### config.mk
export PLATFORM = asap7
export DESIGN_NAME = cordic_vectoring_flat
export DESIGN_NICKNAME = d
export VERILOG_FILES = /design/src/rtl/cordic_pkg.sv /design/src/rtl/cordic_vectoring_if.sv /design/src/rtl/cordic_gain_comp.sv /design/src/rtl/cordic_vectoring.sv /design/src/flat_wrapper.sv
export SDC_FILE = /design/constraint.sdc
export NUM_CORES = 1
export LEC_CHECK = 0
export ABC_AREA = 1
export BUFFER_PORTS_ARGS = -buffer_cell BUFx2_ASAP7_75t_R
export CORE_MARGIN = 1
export CORE_UTILIZATION = 64
export CORNER = TC
export DETAILED_ROUTE_END_ITERATION = 16
export GPL_TIMING_DRIVEN = 0
export PLACE_DENSITY = 0.89
export SETUP_SLACK_MARGIN = 10.0
export SLEW_MARGIN = 20
export SYNTH_ARGS = -nofsm -noshare
export SYNTH_HDL_FRONTEND = slang
export SYNTH_HIERARCHICAL = 1
export SYNTH_MINIMUM_KEEP_SIZE = 0
export SYNTH_SLANG_ARGS = --single-unit
### constraint.sdc
# times in ps, capacitances in fF
create_clock -name clock -period 823 [get_ports clock]
set_clock_uncertainty 15 [all_clocks]
set_input_delay 41.15 -clock clock [delete_from_list [all_inputs] [get_ports clock]]
set_output_delay 41.15 -clock clock [all_outputs]
set_load 1 [all_outputs]
### src/rtl/cordic_pkg.sv
// cordic_pkg: constants and types shared by the rotation and vectoring CORDIC blocks.
package cordic_pkg;
    typedef logic signed [15:0] angle_t;
    typedef enum logic [1:0] {IDLE, ROTATE, COMP, DONE} state_t;
    localparam logic [15:0] INV_GAIN = 16'h4DBA;
    localparam logic [15:0] ARC_TAN [15] = '{
        16'h2000, 16'h12E4, 16'h09FB, 16'h0511, 16'h028B, 16'h0145, 16'h00A2, 16'h0051,
        16'h0028, 16'h0014, 16'h000A, 16'h0005, 16'h0002, 16'h0001, 16'h0000
    };
endpackage

### src/rtl/cordic_vectoring_if.sv
// cordic_vectoring_if: valid/ready vector input and magnitude/angle result channel.
interface cordic_vectoring_if;
    import cordic_pkg::*;
    logic               in_valid, in_ready, out_valid, out_ready;
    logic signed [15:0] x_in, y_in;
    logic        [17:0] magnitude;
    angle_t             angle;
    modport master (output in_valid, x_in, y_in, out_ready,
                    input  in_ready, out_valid, magnitude, angle);
    modport slave  (input  in_valid, x_in, y_in, out_ready,
                    output in_ready, out_valid, magnitude, angle);
endinterface

### src/rtl/cordic_gain_comp.sv
// cordic_gain_comp: scales the raw CORDIC x by 1/K (Q1.15) with round-to-nearest.
module cordic_gain_comp
    import cordic_pkg::*;
(
    input  logic signed [17:0] x_i,
    output logic signed [17:0] mag_o
);
    assign mag_o = 18'((x_i * $signed({1'b0, INV_GAIN}) + 35'sd16384) >>> 15);
endmodule

### src/rtl/cordic_vectoring.sv
// cordic_vectoring: iterative vectoring-mode CORDIC returning magnitude and atan2 phase.
// Define CORDIC_GAIN_COMP_EN to add a COMP state that removes the CORDIC gain.
module cordic_vectoring
    import cordic_pkg::*;
#(
    parameter int ITERATIONS = 15
) (
    input logic               clock,
    input logic               reset,
    cordic_vectoring_if.slave bus
);
    state_t             state_q, state_d;
    logic signed [17:0] x_q, x_d, y_q, y_d, sx, sy, xe, ye;
    angle_t             z_q, z_d;
    logic        [3:0]  i_q, i_d;
    logic               zero_q, zero_d, neg;

`ifdef CORDIC_GAIN_COMP_EN
    logic signed [17:0] comp_x;
    cordic_gain_comp u_comp (.x_i(x_q), .mag_o(comp_x));
    localparam state_t LAST = COMP;
`else
    localparam state_t LAST = DONE;
`endif

    assign xe  = {{2{bus.x_in[15]}}, bus.x_in};
    assign ye  = {{2{bus.y_in[15]}}, bus.y_in};
    assign neg = bus.x_in[15];
    assign sx  = x_q >>> i_q;
    assign sy  = y_q >>> i_q;

    assign bus.in_ready  = state_q == IDLE;
    assign bus.out_valid = state_q == DONE;
    assign bus.magnitude = zero_q ? '0 : x_q;
    assign bus.angle     = zero_q ? '0 : z_q;

    always_ff @(posedge clock) begin
        if (!reset) begin
            state_q <= IDLE;
            x_q     <= '0;
            y_q     <= '0;
            z_q     <= '0;
            i_q     <= '0;
            zero_q  <= 1'b0;
        end else begin
            state_q <= state_d;
            x_q     <= x_d;
            y_q     <= y_d;
            z_q     <= z_d;
            i_q     <= i_d;
            zero_q  <= zero_d;
        end
    end

    always_comb begin
        state_d = state_q;
        x_d     = x_q;
        y_d     = y_q;
        z_d     = z_q;
        i_d     = i_q;
        zero_d  = zero_q;
        case (state_q)
            IDLE: if (bus.in_valid) begin
                // Left half-plane is pre-rotated by 180 deg so iterations converge.
                x_d     = neg ? -xe : xe;
                y_d     = neg ? -ye : ye;
                z_d     = neg ? angle_t'(16'h8000) : '0;
                i_d     = '0;
                zero_d  = bus.x_in == '0 && bus.y_in == '0;
                state_d = ROTATE;
            end
            ROTATE: begin
                x_d = y_q[17] ? x_q - sy : x_q + sy;
                y_d = y_q[17] ? y_q + sx : y_q - sx;
                z_d = y_q[17] ? z_q - ARC_TAN[i_q] : z_q + ARC_TAN[i_q];
                i_d = i_q + 4'd1;
                if (i_q == 4'(ITERATIONS - 1)) state_d = LAST;
            end
`ifdef CORDIC_GAIN_COMP_EN
            COMP: begin
                x_d     = comp_x;
                state_d = DONE;
            end
`endif
            DONE: if (bus.out_ready) state_d = IDLE;
            default: state_d = IDLE;
        endcase
    end
endmodule

### src/flat_wrapper.sv
// flat-port wrapper written by rule: the top's interface ports become plain ports
module cordic_vectoring_flat import cordic_pkg::*;
#(
    parameter int ITERATIONS = 15
)
  (clock, reset, bus_in_valid, bus_x_in, bus_y_in, bus_out_ready, bus_in_ready, bus_out_valid, bus_magnitude, bus_angle);
  cordic_vectoring_if bus_i ();
  input logic clock;
  input logic reset;
  input wire logic [$bits(bus_i.in_valid)-1:0] bus_in_valid;
  input wire logic [$bits(bus_i.x_in)-1:0] bus_x_in;
  input wire logic [$bits(bus_i.y_in)-1:0] bus_y_in;
  input wire logic [$bits(bus_i.out_ready)-1:0] bus_out_ready;
  output wire logic [$bits(bus_i.in_ready)-1:0] bus_in_ready;
  output wire logic [$bits(bus_i.out_valid)-1:0] bus_out_valid;
  output wire logic [$bits(bus_i.magnitude)-1:0] bus_magnitude;
  output wire logic [$bits(bus_i.angle)-1:0] bus_angle;
  assign bus_i.in_valid = bus_in_valid;
  assign bus_i.x_in = bus_x_in;
  assign bus_i.y_in = bus_y_in;
  assign bus_i.out_ready = bus_out_ready;
  assign bus_in_ready = bus_i.in_ready;
  assign bus_out_valid = bus_i.out_valid;
  assign bus_magnitude = bus_i.magnitude;
  assign bus_angle = bus_i.angle;
  cordic_vectoring #(.ITERATIONS(ITERATIONS)) u_core (.clock(clock), .reset(reset), .bus(bus_i));
endmodule
==> qor.yml <==
grt:
  grt_max_degree: 11
  grt_pass1_vias: 14883
  grt_first_pass_wirelength_mm: 7.53
  overflow: 0
  grtUsageTotal_pct: 16.4
floorplan:
  num_io_pins: 72
  die_h_um: 19.1
  die_w_um: 19.1
  std_cell_rows: 63
  core_um2: 290
  start_util_pct: 64.6
  die_area_um2: 365
synthesis:
  ys_types: 41
  netlist_instances: 1773
  yosysTopAreaCellShare_pct: 14.1
  ys.flop_type: "DFFHQNx1"
  synth_seq_cells: 59
  synth_top_cells_by_count: "NOR2x1 (268), OAI21x1 (226), AOI21x1 (222)"
  async_flop_share_pct: 0
  syn_avg_cell_area_um2: 0.106
  synth_most_common_cell: "NOR2x1"
  yosysWarnings: 33
  synthesis.nets: 1813
  yosysSeqAreaShare_pct: 9.17
  yosys.area.top_type: "OAI21x1"
  netlist_area_um2: 188
  synth.area.top_cells: "OAI21x1 (14%), AOI21x1 (14%), NOR2x1 (13%), NAND2x1 (9.2%), DFFHQNx1 (9.2%)"
setup_path:
  cp-start-kind: "flop"
  cp_max_fo: 10
  arrival_ps: 726
  timing.critical_path.required_ps: 866
  end_kind: "flop"
  path_class: "flop to flop"
drt:
  m2Wirelength_mm: 1.46
  wl_mm: 4.94
  dr_wl_m4_um: 777
  ant_nets: 0
  dr_total_vias: 16088
  route.detailed.drc: 0
  drtIter0Drc: 290
  post_drt_wl_per_cell_um: 2.48
  wl_m3_mm: 2.39
  viasPerCell: 8.08
  first_pass_iters: 4
power:
  clockPowerShare_pct: 8.5
  p_int_w: 0.000381
  power-per-cell-area_mw_per_mm2: 4290
  pwr-share-comb_pct: 78.1
  irDropWorstVdd_mv: 2.39
  swShare_pct: 55.2
  p_leak_nw: 166
  sequentialPowerShare_pct: 13.4
  p_sw_w: 0.000470
timing:
  whs_ps: 3.63
  fin_crit_ps: 683
  fmax_mhz: 1460
  setup_violations: 0
  worstMarginPinSlew_ps: 116
  fin_crit_sh_pct: 82.9
  finalHoldViolCount: 0
  timing.final.max_slew_violations: 0
  rsz0062_at_grt: "false"
  fin_setup_tns_ps: 0
  max-slew-margin-rel_pct: 63.8
finish:
  drive_above_1_share_pct: 23.1
  area_growth_pct: 5.90
  antenna_cells: 0
  nFillCells: 1428
  fin_nets: 1901
  design_area_um2: 199
clocking:
  cts_tree: "done"
  cts.sinks: 59
  max-clock-path-buffers: 2
  ctsRootBufferMaster: "BUFx4"
  cts_setup_buffers: 0
  clk_pin_slew_ps: 21
  cts_made_buffers: 9
  clk_latency_ps: 69
  htree_levels: 3
placed_design:
  gp_congestion: 0.656
  dpl_cell_area_um2: 196
  portBuffers: 71
  hpwl_mm: 4.05
run:
  max_cap_viol_count: 0
run_status:
  status: "completed"
hold_path:
  hp-class: "input pin to flop"
-- cell usage in the layout, fill, tap and decap left out, types with 5 or more instances in the layout --
cell	count
AND2x2	52
AND3x1	33
AO21x1	99
AO32x1	16
AOI21x1	222
AOI221x1	13
BUFx12f	8
BUFx2	136
BUFx3	15
BUFx4	9
BUFx4f	6
BUFx6f	12
DFFHQNx1	59
INVx1	208
INVx2	14
NAND2x1	198
NAND2x2	15
NAND3x1	40
NAND3x2	5
NOR2x1	268
NOR2x2	25
NOR3x1	16
OA211x2	7
OA21x2	52
OAI21x1	226
OR2x2	11
OR3x1	21
XOR2x2	41
-- flip-flops by register name (all words and copies together), names as in the netlist --
register	flops
u_core/i_q	4
u_core/x_q	18
u_core/z_q	16
u_core/state_q	2
u_core/zero_q	1
u_core/y_q	18
-- power by group through the flow --
stage	clock network, W	registers (W)	logic [W]
after global routing	0.0000748	0.000115	0.000689
after detailed placement	0	0.000118	0.000656
after floorplan	0	0.000115	0.000587
after CTS	0.0000718	0.000114	0.000659
after global placement	0	0.000117	0.000645
final	0.0000720	0.000114	0.000665
-- metrics by stage --
stage	power (W)	setup WS, ps	cells	util, %
global route	0.000879	127	1992	68.4
floorplan	0.000702	216	1773	-
finish	0.000852	140	1992	68.4
detailed placement	0.000773	157	1970	67.7
CTS	0.000845	151	1992	68.4
global placement	0.000762	162	1970	67.7
-- area by class of cell --
cell class / instances / area, µm² / area share (%)
clock buffer: 16 / 1.78 / 0.896
inverter: 228 / 10.4 / 5.23
tap: 126 / 3.67 / 1.85
multi-input combinational: 1389 / 150 / 75.5
timing repair buffer: 77 / 5.61 / 2.83
sequential: 59 / 17.2 / 8.66
buffer: 97 / 9.94 / 5.01
-- timing repair --
| action | CTS | global route |
|---|---|---|
| resized for setup | 0 | 0 |
| hold buffers | 6 | 0 |
| hold endpoints to repair | 6 | 0 |
-- logic make-up (layout without fill, tap and decap cells) --
group,after synthesis,in the layout,share of synthesized area (%)
fa+ha+maj,8,8,0.715
simple gates,695,695,36.8
compound gates,640,640,38.6
xor+xnor,46,46,3.94
flops,59,59,9.17
buf+inv,325,418,10.8
-- worst max-delay path, cell delays in order, from the launching register on --
cell and delay [ps]:
DFFHQNx1 56, BUFx6f 28, INVx4 17, BUFx3 39
BUFx3 42, BUFx3 39, OR4x1 39, OA211x2 44
NAND2x1 15, XOR2x2 34, FAx1 44, FAx1 55
NAND3x1 36, NAND2x1 20, AO21x1 34, NAND2x1 25
AOI21x1 21, OR3x1 36, NAND3x1 15, AOI21x1 12
-- final timing paths --
| path | slack, ps | depth (start not counted) | startpoint | end |
|---|---|---|---|---|
| worst max register to register | 140 | 19 | u_core/i_q[3]$_SDFFE_PN0P_ | u_core/z_q[13]$_SDFFE_PN0P_ |
| worst min register to register | 61 | 2 | u_core/z_q[1]$_SDFFE_PN0P_ | u_core/z_q[1]$_SDFFE_PN0P_ |
| worst min-delay path | 4 | 4 | bus_out_ready | u_core/state_q[1]$_SDFFE_PN0P_ |
| worst max-delay path | 140 | 19 | u_core/i_q[3]$_SDFFE_PN0P_ | u_core/z_q[13]$_SDFFE_PN0P_ |
-- per-layer routing --
layer	share of wire, %	global-route usage [%]
M2	30	34.0
M7	0	0
M5	6.1	6.58
M4	16	5.11
M3	48	33.9
M6	0.081	0
Power figures use the tool's default switching activity.
